--- config.mk ---
export PLATFORM = ihp-sg13g2
export DESIGN_NAME = puf_seq_ctrl
export DESIGN_NICKNAME = d
export VERILOG_FILES = /design/src/rtl/puf_seq_ctrl.sv
export SDC_FILE = /design/constraint.sdc
export NUM_CORES = 1
export LEC_CHECK = 0
export BUFFER_PORTS_ARGS = -buffer_cell sg13g2_buf_4
export CORE_MARGIN = 24
export CORE_UTILIZATION = 54
export CTS_CLUSTER_SIZE = 7
export DETAILED_ROUTE_END_ITERATION = 6
export PLACE_DENSITY = 0.79
export SYNTH_ARGS = -nofsm -noshare
export SYNTH_HDL_FRONTEND = slang
export SYNTH_SLANG_ARGS = --single-unit
--- constraint.sdc ---
create_clock -name clk -period 1.1 [get_ports clk]
set_input_delay 0.22 -clock clk [delete_from_list [all_inputs] [get_ports clk]]
set_output_delay 0.22 -clock clk [all_outputs]
set_load 0.03 [all_outputs]
--- src/rtl/puf_seq_ctrl.sv ---
`default_nettype none
// +----------------------------------------------------------------------------+
// | Module      : puf_seq_ctrl                                                 |
// | Description : Challenge sequencer for one RO-PUF bit cell. Walks N_BITS    |
// |               challenges from a seed and assembles the response word.      |
// |               Optional WAIT watchdog enabled by macro PUF_CTRL_TIMEOUT_EN. |
// | Revision    : 1.0 - initial release                                        |
// +----------------------------------------------------------------------------+
module puf_seq_ctrl #(
  parameter int         N_BITS      = 8,
  parameter int         CLR_CYCLES  = 2,
  parameter logic [7:0] CHALL_STEP  = 8'h11
`ifdef PUF_CTRL_TIMEOUT_EN
  ,
  parameter int         TIMEOUT_CYC = 1023
`endif
) (
  input  logic              clk,
  input  logic              rst_n,
  input  logic              start,
  input  logic [7:0]        seed,
  output logic              busy,
  output logic              done,
  output logic              err,
  output logic [N_BITS-1:0] resp_word,
  output logic [7:0]        puf_chall,
  output logic              puf_en,
  output logic              puf_rst,
  input  logic              puf_resp,
  input  logic              puf_finish
);

  localparam int IDX_W = (N_BITS > 1) ? $clog2(N_BITS) : 1;
  localparam int CLR_W = (CLR_CYCLES > 1) ? $clog2(CLR_CYCLES) : 1;
  localparam logic [IDX_W-1:0] LAST_IDX = IDX_W'(N_BITS - 1);
  localparam logic [CLR_W-1:0] LAST_CLR = CLR_W'(CLR_CYCLES - 1);

  typedef enum logic [2:0] {
    S_IDLE  = 3'd0,
    S_CLEAR = 3'd1,
    S_RUN   = 3'd2,
    S_WAIT  = 3'd3,
    S_DONE  = 3'd4
  } state_t;

  state_t              state_q,     state_d;
  logic                busy_q,      busy_d;
  logic                done_q,      done_d;
  logic [N_BITS-1:0]   resp_word_q, resp_word_d;
  logic [7:0]          chall_q,     chall_d;
  logic                en_q,        en_d;
  logic                prst_q,      prst_d;
  logic [IDX_W-1:0]    bit_idx_q,   bit_idx_d;
  logic [CLR_W-1:0]    clr_cnt_q,   clr_cnt_d;

`ifdef PUF_CTRL_TIMEOUT_EN
  localparam int WDOG_W = $clog2(TIMEOUT_CYC + 1);
  localparam logic [WDOG_W-1:0] WDOG_LIMIT = WDOG_W'(TIMEOUT_CYC);

  logic [WDOG_W-1:0]   wdog_q,      wdog_d;
  logic                err_q,       err_d;
`endif

  always_comb begin
    state_d     = state_q;
    busy_d      = busy_q;
    done_d      = 1'b0;
    resp_word_d = resp_word_q;
    chall_d     = chall_q;
    en_d        = 1'b0;
    prst_d      = 1'b0;
    bit_idx_d   = bit_idx_q;
    clr_cnt_d   = clr_cnt_q;
`ifdef PUF_CTRL_TIMEOUT_EN
    wdog_d      = wdog_q;
    err_d       = err_q;
`endif

    case (state_q)
      S_IDLE: begin
        if (start) begin
          chall_d     = seed;
          resp_word_d = '0;
          bit_idx_d   = '0;
          clr_cnt_d   = '0;
          busy_d      = 1'b1;
          prst_d      = 1'b1;
          state_d     = S_CLEAR;
`ifdef PUF_CTRL_TIMEOUT_EN
          err_d       = 1'b0;
`endif
        end
      end

      S_CLEAR: begin
        if (clr_cnt_q == LAST_CLR) begin
          en_d    = 1'b1;
          state_d = S_RUN;
        end else begin
          clr_cnt_d = clr_cnt_q + CLR_W'(1);
          prst_d    = 1'b1;
        end
      end

      S_RUN: begin
        state_d = S_WAIT;
`ifdef PUF_CTRL_TIMEOUT_EN
        wdog_d  = '0;
`endif
      end

      S_WAIT: begin
        // A finish arriving on the watchdog's last cycle still wins.
        if (puf_finish) begin
          resp_word_d[bit_idx_q] = puf_resp;
          if (bit_idx_q == LAST_IDX) begin
            done_d  = 1'b1;
            state_d = S_DONE;
          end else begin
            bit_idx_d = bit_idx_q + IDX_W'(1);
            chall_d   = chall_q + CHALL_STEP;
            clr_cnt_d = '0;
            prst_d    = 1'b1;
            state_d   = S_CLEAR;
          end
        end
`ifdef PUF_CTRL_TIMEOUT_EN
        else if (wdog_q == WDOG_LIMIT) begin
          err_d   = 1'b1;
          done_d  = 1'b1;
          state_d = S_DONE;
        end else begin
          wdog_d = wdog_q + WDOG_W'(1);
        end
`endif
      end

      S_DONE: begin
        busy_d  = 1'b0;
        state_d = S_IDLE;
      end

      default: begin
        busy_d  = 1'b0;
        state_d = S_IDLE;
      end
    endcase
  end

  always_ff @(posedge clk or negedge rst_n) begin
    if (!rst_n) begin
      state_q     <= S_IDLE;
      busy_q      <= 1'b0;
      done_q      <= 1'b0;
      resp_word_q <= '0;
      chall_q     <= 8'h00;
      en_q        <= 1'b0;
      prst_q      <= 1'b0;
      bit_idx_q   <= '0;
      clr_cnt_q   <= '0;
`ifdef PUF_CTRL_TIMEOUT_EN
      wdog_q      <= '0;
      err_q       <= 1'b0;
`endif
    end else begin
      state_q     <= state_d;
      busy_q      <= busy_d;
      done_q      <= done_d;
      resp_word_q <= resp_word_d;
      chall_q     <= chall_d;
      en_q        <= en_d;
      prst_q      <= prst_d;
      bit_idx_q   <= bit_idx_d;
      clr_cnt_q   <= clr_cnt_d;
`ifdef PUF_CTRL_TIMEOUT_EN
      wdog_q      <= wdog_d;
      err_q       <= err_d;
`endif
    end
  end

  assign busy      = busy_q;
  assign done      = done_q;
  assign resp_word = resp_word_q;
  assign puf_chall = chall_q;
  assign puf_en    = en_q;
  assign puf_rst   = prst_q;

`ifdef PUF_CTRL_TIMEOUT_EN
  assign err = err_q;
`else
  assign err = 1'b0;
`endif

endmodule
`default_nettype wire

==> metrics.txt, run 1 <==
LEAKAGE 0.09393 uW; Initial DRT Pass Iterations 4; total routed wirelength between 5000 and 6000 um; Pwr Density 1315 mW/mm2; GR Util All Layers 5.956%; H-tree depth 2; Netlist cell types 29; Hold Fails Final Rpt 0; Least-Margin Pin Slew 0.2368 ns; maximum number of pins on one net before global-route repair 9; Most Crowded Layer GR Metal2; hold buffer count at cts 0; Initial Utilization 59.23%; Avg Cell Area, Syn 16.45 um2; Crit Path Max Fanout 8; FMAX 965.7 MHz; CP Launch Type flop; detailed router's first-iteration violation count 160; FF-to-FF setup slack 0.06 ns; Peak VDD IR between 9 and 10 mV; root buffer cell buf_4; CP Class reg -> reg; Crit path arrival time 1.12 ns; FILL cells 210; register area 0.001326 mm2; n_diodes 0; FF+latch count, synth 27; GPL Wtd Cong 0.5113; Worst setup EP type flop; Yosys warning count 1; Num CTS Buffers 5; DP Area 0.003166 mm2; antenna violations before repair 0; largest area contributor in the netlist dfrbpq_1; share of cells above drive strength 1 26.46%; die area 0.01393 mm2; Mapped Area 0.002649 mm2; global route overflow 0; Metal4 global-route usage less than 1%; site row count 17; RSZ-0062 raised after global routing yes; Final Max Slew Viols 0; Max clock buf depth 2; global-route wire length before repair roughly 9200 um; area grow syn2layout 25.75%; Cell Chain, Critical Path nor2b_2 > a22oi_1 > buf_8 > nor2_2 > and3_1 > mux2_1; crit path time final 1.035 ns; die width around 120 um; Antenna Nets Post-Route 0; Yosys top cell area share 49.94%; Clock Latency Late Sink 0.20 ns; final period utilization 94.13%; drt wl/cell 25.37 um; Metal3 Usage GRT under 10%; Hold Slack 0.2206 ns; max_cap viols 0; Via-to-Cell Ratio 6.184; hold crit path type in -> async; crit-path max cell delay 0.21 ns; DP HPWL 4461 um; CTS Sinks 27; Syn Inst Count 161; Nets 237; slowest stage cell, crit path dfrbpq_2; Clk pin slew, worst setup/hold paths 0.05 ns; design area approximately 0.0033 mm2; Metal2 usage in global routing 15.98%; multi-input logic area roughly 0.0011 mm2; Post-Syn Nets 174; max-fanout violation count 0; Required @ worst endpoint 1.18 ns; final setup vio count 0; DR vias 1,379; slew margin rel. approximately 90%; Die H 118.0 um; sequential area share after synthesis 49.94%; status completed; IO buf count 32; DRC Markers 0; I/O pin total 34; # Taps 0; vias in the first global route between 1,000 and 1,500; setup TNS 0 ns; Power Total 4381 uW; Core Region 0.004473 mm2; CTS tree built; synth top area cells dfrbpq_1 50%, o21ai_1 8.9%, a21oi_1 4.8%, nand2_1 4.1%, buf_8 2.7%; skew final between 0.002 and 0.003 ns
## worst paths after layout
kind / startpoint / cells after the start / end
setup / recovery: state_q[1] / 6 / resp_word[6]
hold / removal: rst_n / 1 / puf_chall[0]
setup reg to reg: state_q[1] / 6 / resp_word[6]
hold reg to reg: resp_word[7] / 2 / resp_word[7]
max in group asynchronous: rst_n / 2 / puf_rst
min in group clk: seed[4] / 3 / puf_chall[4]
## power by group
group	switching [uW]	internal, uW	total, uW
clock	214	171	385
combinational	1090	854	1940
sequential	204	1850	2060
## layer usage
layer	wire length [um]	vias up	part of all wire (%)
Metal1	-	698	-
Metal2	3124	646	55
Metal3	2359	35	42
Metal4	174	0	3.1
Metal5	0	-	0
## per-stage QoR
stage,util [%],cells,worst slack [ns]
global placement,70.79,210,0.04400
CTS,73.06,217,-0.001949
global route,74.48,223,-0.008677
floorplan,-,161,0.08079
finish,74.48,223,0.06453
detailed placement,70.79,210,-0.01386
## cells in the final DEF, fill, tap and decap left out, types with 3 or more instances in the layout
master    instances
o21ai_1          26
nand3_1           5
nor2_2            5
nor2_1            7
nand4_1           3
buf_8             3
mux2_1            3
inv_1            11
a21o_1            3
dfrbpq_1         25
a21oi_1          13
a22oi_1           6
buf_4            37
nand2b_1          4
and2_1            7
and3_1            3
buf_2             5
nand2_1          13
buf_1            26
## timing repair
item	4_1_cts	5_1_grt
resized for setup	2	7
setup buffers	1	6
endpoints found under the setup margin	6	18
endpoints found under the hold margin	0	0
pin swaps	1	5
## cell usage after synthesis, drive strengths merged
| master | count |
|---|---|
| nand3 | 5 |
| nand2 | 15 |
| or2 | 3 |
| a22oi | 6 |
| mux2 | 3 |
| a21oi | 14 |
| buf | 10 |
| nand4 | 3 |
| nor2 | 12 |
| nand2b | 4 |
| and3 | 3 |
| nor2b | 3 |
| a21o | 3 |
| and2 | 7 |
| dfrbpq | 27 |
| tielo | 1 |
| or3 | 2 |
| nor3 | 2 |
| o21ai | 26 |
| nand3b | 1 |
| nor4 | 1 |
| inv | 10 |
## sequential cells by signal, summed over array words and instances, names as in the netlist
name and flops:
done 1, resp_word 8, puf_rst 1, state_q 3, puf_en 1, puf_chall 8, clr_cnt_q 1, bit_idx_q 3
busy 1
## worst max-delay path, delay by kind of cell (launching register included)
kind | cells | cell delay, ns
buffers and inverters | 1 | 0.11
and+or+nand+nor | 3 | 0.33
muxes | 1 | 0.17
AOI/OAI and AO/OA | 1 | 0.11
DFF | 1 | 0.21
## cells by family (layout without fill, tap and decap cells)
kind of cell           after synthesis  after routing  share of synthesized area, %
muxes                                3              3                         2.055
AOI/OAI and AO/OA                   49             49                         17.60
buffers and inverters               20             82                         8.973
and+or+nand+nor                     61             61                         21.17
other                                1              1                        0.2740
DFF                                 27             27                         49.94
## layout make-up
| type | count | share of cell area [%] |
|---|---|---|
| tie cells | 1 | 0.2179 |
| repair buffers | 66 | 23.09 |
| clock inverters | 1 | 0.1634 |
| clock buffers | 5 | 2.179 |
| flip-flops and latches | 27 | 39.81 |
| multi-input cells | 113 | 32.90 |
| inverters | 10 | 1.634 |
Power figures use the tool's default switching activity.
==> run 2: changes to the inputs <==
SETUP_SLACK_MARGIN = 0.3   (was default)
==> run 2 against run 1 <==
- the flow now finishes with violations (negative setup slack)
- worst hold slack better by 0.0099 ns
- count of clock-buffer cells in the layout is 2 higher
- sequential share of layout area is 4.3 points lower
- combinational power is 28% higher
- die area stayed put
- sequential power hardly changed
- critical path depth is 1 higher
- critical path type unchanged
- critical endpoint is now puf_chall[7]
- largest cell class unchanged
==> metrics.txt, run 2 (synthesis gave the netlist of run 1 again) <==
Peak VDD IR 8.729 mV (-11%); CP Class reg -> reg; combinational share of power 50.1% (+5.8 points); final core utilization 84.75% (+10 points); GR Util All Layers 5.722% (-0.23 points); DR WL Metal4 541 um (+210%); CP Launch Type flop; WL Metal2 3593 um (+15%); CTS Sinks 27 (unchanged); vias in the first global route 1,450 (+3.3%); Clock Latency Late Sink 0.19 ns (about the same); status complete, but fails checks; Max clock buf depth 2 (unchanged); Initial Utilization 59.23% (unchanged); total routed wirelength 6592 um (+17%); # Taps 0 (unchanged); hold crit path type in -> async; Crit Path Max Fanout 5 (-3); global-route wire length before repair 9064 um (-1.1%); area grow syn2layout 43.08%; Num CTS Buffers 5 (unchanged); DRC Markers 0 (unchanged); GPL Wtd Cong 0.5078 (-0.68%); antenna violations before repair 0 (unchanged); die width 118.0 um (unchanged); failing checks negative setup slack; Clock power frac 8.0% (-0.8 points); Worst setup EP type flop; NetSw 1701 uW (+13%); global route overflow 0 (unchanged); IO buf count 32 (unchanged); crit path setup slack, layout -0.01985 ns (-0.08439 ns); Pwr Density 1306 mW/mm2 (-0.69%); Least-Margin Pin Slew 0.2270 ns (-0.009800 ns); CTS tree built; slew margin rel. 90.95% (+0.39 points); commonest non-fill, non-tap cell in the layout buf_1; Required @ worst endpoint 1.17 ns (about the same); DR vias 1,595 (+16%); maximum number of pins on one net before global-route repair 9 (unchanged); Metal3 wire length 2450 um (+3.9%); I/O pin total 34 (unchanged); DP HPWL 4080 um (-8.5%); Crit path arrival time 1.19 ns (+0.07 ns); FMAX 893.0 MHz (-7.5%); drt wl/cell 25.95 um (+2.3%); Nets 266 (+12%); Die H 118.0 um (unchanged); Placement Setup Slack 0.02503 ns (+0.03888 ns); Final Max Slew Viols 0 (unchanged); RSZ-0062 raised after global routing yes; Antenna Nets Post-Route 0 (unchanged); sequential share of power 41.9% (-5.0 points); die area 0.01393 mm2 (unchanged); crit path time final 1.120 ns (+0.08439 ns); Core Region 0.004473 mm2 (unchanged); most frequent cells in the layout 48 x buf_1, 35 x buf_4, 26 x o21ai_1; Top Metal Used Metal5; H-tree depth 2 (unchanged); detailed router's first-iteration violation count 155 (-3.1%); Via-to-Cell Ratio 6.280 (+1.5%); Initial DRT Pass Iterations 4 (unchanged); final setup vio count 7 (+7); fraction of power spent switching nets 34.35% (+0.039 points); LEAKAGE 0.08183 uW (-13%); final period utilization 101.8% (+7.7 points); Hold Fails Final Rpt 0 (unchanged); Clk pin slew, worst setup/hold paths 0.05 ns (about the same); root buffer cell buf_4; n_diodes 0 (unchanged); Int Pwr 3250 uW (+13%); share of cells above drive strength 1 36.61% (+10 points); max-fanout violation count 0 (unchanged); skew final 0.006012 ns (+0.003494 ns); max_cap viols 0 (unchanged); site row count 17 (unchanged)
-- run 2: cell count changes in the layout (fill, tap and decap cells not counted), moves of 5 or more --
cell / delta
buf_1: +22
buf_8: +7
dfrbpq_1: -10
dfrbpq_2: +10
nand2_1: -5
nand2_2: +5
-- run 2: per-layer routing --
metal / vias up / GRT usage (%)
Metal1: 761 / -
Metal4: 2 / 0.2685
Metal3: 112 / 8.121
Metal5: - / 0
Metal2: 720 / 15.41
-- run 2: power by group through the flow --
stage | clock network, uW | registers, uW | logic (uW)
global route | 446 | 2100 | 2660
global placement | 0 | 2110 | 1650
CTS | 412 | 2070 | 2020
floorplan | 0 | 2300 | 951
detailed placement | 0 | 2130 | 1690
finish | 398 | 2070 | 2480
-- run 2: cell type report --
type	count	area, um2
Clock buffer	7	87.09
Fill cell	148	682.2
Multi-Input combinational cell	113	1163
Sequential cell	27	1344
Tie cell	1	7.258
Inverter	10	59.88
Timing Repair Buffer	95	1123
Clock inverter	1	5.443
-- run 2: metrics by stage --
stage	power, uW	setup TNS [ns]	cell area (um2)	instances	hold WS, ns
floorplan	3251	0	2687	161	0.2760
global placement	3767	0	3135	204	0.2797
detailed placement	3817	0	3135	204	0.2863
CTS	4502	0	3513	235	0.2223
global route	5211	-0.5108	3790	254	0.2169
finish	4950	-0.05670	3790	254	0.2305
-- run 2: final timing paths --
check	cells past startpoint	to	start	slack, ns
setup / recovery	7	puf_chall[7]	state_q[1]	-0.02
hold / removal	1	bit_idx_q[1]	rst_n	0.23
setup reg to reg	7	puf_chall[7]	state_q[1]	-0.02
hold reg to reg	2	busy	busy	0.30
max in group asynchronous	2	busy	rst_n	0.57
min in group clk	3	puf_chall[4]	seed[4]	0.25
-- run 2: critical path: stages, from the launching register on --
cell      delay, ns
dfrbpq_2       0.22
buf_1          0.08
nand3b_1       0.20
nor2_2         0.15
nor2_2         0.10
buf_2          0.11
buf_1          0.08
a22oi_1        0.06
-- run 2: what timing repair did --
action / 4_1_cts / 5_1_grt
pin swaps: 10 / 10
setup buffers: 23 / 19
setup endpoints to repair: 24 / 27
resized for setup: 23 / 19
hold buffers: 0 / 0
gates cloned: 0 / 0
==> run 3: changes to the inputs <==
==> constraint.sdc (replaced) <==
create_clock -name clk -period 1.1 [get_ports clk]
set_input_delay 0.33 -clock clk [delete_from_list [all_inputs] [get_ports clk]]
set_output_delay 0.33 -clock clk [all_outputs]
set_load 0.03 [all_outputs]
==> run 3 against run 2 <==
- largest power group unchanged
- combinational power up 17%
- sequential share of layout area down 2.1 points
- count of clock-buffer cells in the layout unchanged
- die area unchanged
- register-to-register slack about the same
- total power up 10%
- global-route usage up 0.51 points
- the flow still finishes with violations (negative setup slack)
- clock power up 5.3%
- non-clock buffer count up 18
- maximum frequency up 0.90%
- cell count up 7.1%
==> metrics.txt, run 3 (synthesis gave the netlist of run 1 again) <==
status complete, but fails checks; failing checks negative setup slack; die area 0.01393 mm2 (unchanged); Initial DRT Pass Iterations 4 (unchanged); die width 118.0 um (unchanged); commonest non-fill, non-tap cell in the layout buf_1; slew margin rel. 91.10% (+0.15 points); global route overflow 0 (unchanged); n_diodes 0 (unchanged); # Taps 0 (unchanged); CTS Sinks 27 (unchanged); antenna violations before repair 0 (unchanged); LEAKAGE 0.07309 uW (-11%); Via-to-Cell Ratio 6.404 (+2.0%); GPL Wtd Cong 0.5160 (+1.6%); Crit Path Max Fanout 8 (+3); detailed router's first-iteration violation count 147 (-5.2%); I/O pin total 34 (unchanged); FF-to-FF End puf_chall[0]; Num CTS Buffers 5 (unchanged); CTS tree built; max-fanout violation count 0 (unchanged); Initial Utilization 59.23% (unchanged); Hold Fails Final Rpt 0 (unchanged); area grow syn2layout 54.45%; root buffer cell buf_4; RSZ-0062 raised after global routing yes; WHS Endpoint puf_en; Worst setup EP type flop; Die H 118.0 um (unchanged); DP HPWL 4041 um (-0.97%); Required @ worst endpoint 1.17 ns (about the same); FILL cells 111 (-25%); Core Region 0.004473 mm2 (unchanged); Pwr Density 1335 mW/mm2 (+2.2%); hold crit path type reg -> reg; DRC Markers 0 (unchanged); Hold Slack 0.3109 ns (+0.08038 ns); Antenna Nets Post-Route 0 (unchanged); Clock Latency Late Sink 0.20 ns (about the same); global-route wire length before repair 9799 um (+8.1%); Final Max Slew Viols 0 (unchanged); CP Class reg -> reg; total routed wirelength 7829 um (+19%); crit path setup slack, layout -0.009858 ns (+0.009997 ns); FF-to-FF path depth 7 (unchanged); FMAX 901.0 MHz (+0.90%); GR Util All Layers 6.234% (+0.51 points); skew final 0.009456 ns (+0.003444 ns); Least-Margin Pin Slew 0.2231 ns (-0.003839 ns); Post-Layout Cell Count 272 (+7.1%); DR vias 1,742 (+9.2%); IO buf count 32 (unchanged); FF-to-FF setup slack -0.01 ns (about the same); vias in the first global route 1,561 (+7.7%); Peak VDD IR 21.46 mV (+150%); drt wl/cell 28.78 um (+11%); max_cap viols 0 (unchanged); Worst R2R Start state_q[0]; hold_sp clr_cnt_q; Nets 284 (+6.8%); final setup vio count 1 (-6); Clk pin slew, worst setup/hold paths 0.06 ns (about the same); cell total after placement 212 (+3.9%); CP Launch Type flop; Max clock buf depth 2 (unchanged); share of cells above drive strength 1 42.28% (+5.7 points); crit path time final 1.110 ns (-0.009997 ns); site row count 17 (unchanged); Crit path arrival time 1.18 ns (about the same); final period utilization 100.9% (-0.91 points); maximum number of pins on one net before global-route repair 9 (unchanged); H-tree depth 2 (unchanged); most frequent cells in the layout 58 x buf_1, 26 x o21ai_1, 26 x buf_8; hold depth 1
==> run 3: cell count changes in the layout (fill, tap and decap cells not counted), sizes merged <==
cell	before	now
buf	102	120
==> run 3: cell type report <==
| type | count | area, um2 | area share (%) |
|---|---|---|---|
| Multi-Input combinational cell | 113 | 1167 | 28.51 |
| Sequential cell | 27 | 1366 | 33.39 |
| Tie cell | 1 | 7.258 | 0.1774 |
| Clock buffer | 7 | 87.09 | 2.129 |
| Timing Repair Buffer | 113 | 1403 | 34.28 |
| Inverter | 10 | 56.25 | 1.375 |
| Clock inverter | 1 | 5.443 | 0.1330 |
==> run 3: timing repair <==
item,4_1_cts,5_1_grt
resized for setup,50,24
setup buffers,26,26
setup endpoints to repair,43,44
hold buffers,0,0
pin swaps,5,20
==> run 3: worst max-delay path by stage <==
stage	to	cells past startpoint	slack, ns	from
after floorplan	resp_word[6]	6	0.06	puf_finish
after detailed placement	bit_idx_q[1]	7	-0.08	puf_finish
after CTS	resp_word[6]	6	0.1	state_q[1]
after global routing	puf_chall[0]	7	-0.07	state_q[0]
after global placement	resp_word[6]	7	-0.04	start
final	puf_chall[0]	7	-0.01	state_q[0]
==> run 3: per-layer routing <==
| metal | vias to the layer above | GRT usage (%) | routed length (um) | part of all wire [%] |
|---|---|---|---|---|
| Metal1 | 788 | - | - | - |
| Metal5 | - | 0 | 33 | 0.42 |
| Metal3 | 154 | 8.944 | 2850 | 36 |
| Metal2 | 796 | 16.38 | 3828 | 49 |
| Metal4 | 4 | 0.5707 | 1116 | 14 |
==> run 3: worst max-delay path, cell delays in order (launching register included) <==
cell and delay, ns:
dfrbpq_2 0.23, and2_1 0.12, a22oi_1 0.10, buf_8 0.11, nor2_2 0.09, buf_8 0.11, o21ai_1 0.09, o21ai_1 0.13
==> run 3: where the power goes <==
| group | internal (uW) | total (uW) | switching (uW) |
|---|---|---|---|
| combinational | 1480 | 2910 | 1430 |
| sequential | 1910 | 2140 | 231 |
| clock | 192 | 419 | 227 |
| total | 3580 | 5460 | 1890 |
==> run 3: metrics by stage <==
step	utilization (%)	total power, uW	TNS (ns)	setup WS, ns	instance area [um2]
finish	91.48	5462	-0.009858	-0.009858	4091
global route	91.48	5711	-0.2305	-0.07344	4091
CTS	84.22	4847	0	0.09548	3767
detailed placement	71.85	3874	-0.4177	-0.07572	3213
global placement	71.85	3831	-0.2414	-0.04163	3213
floorplan	-	3248	0	0.06000	2685
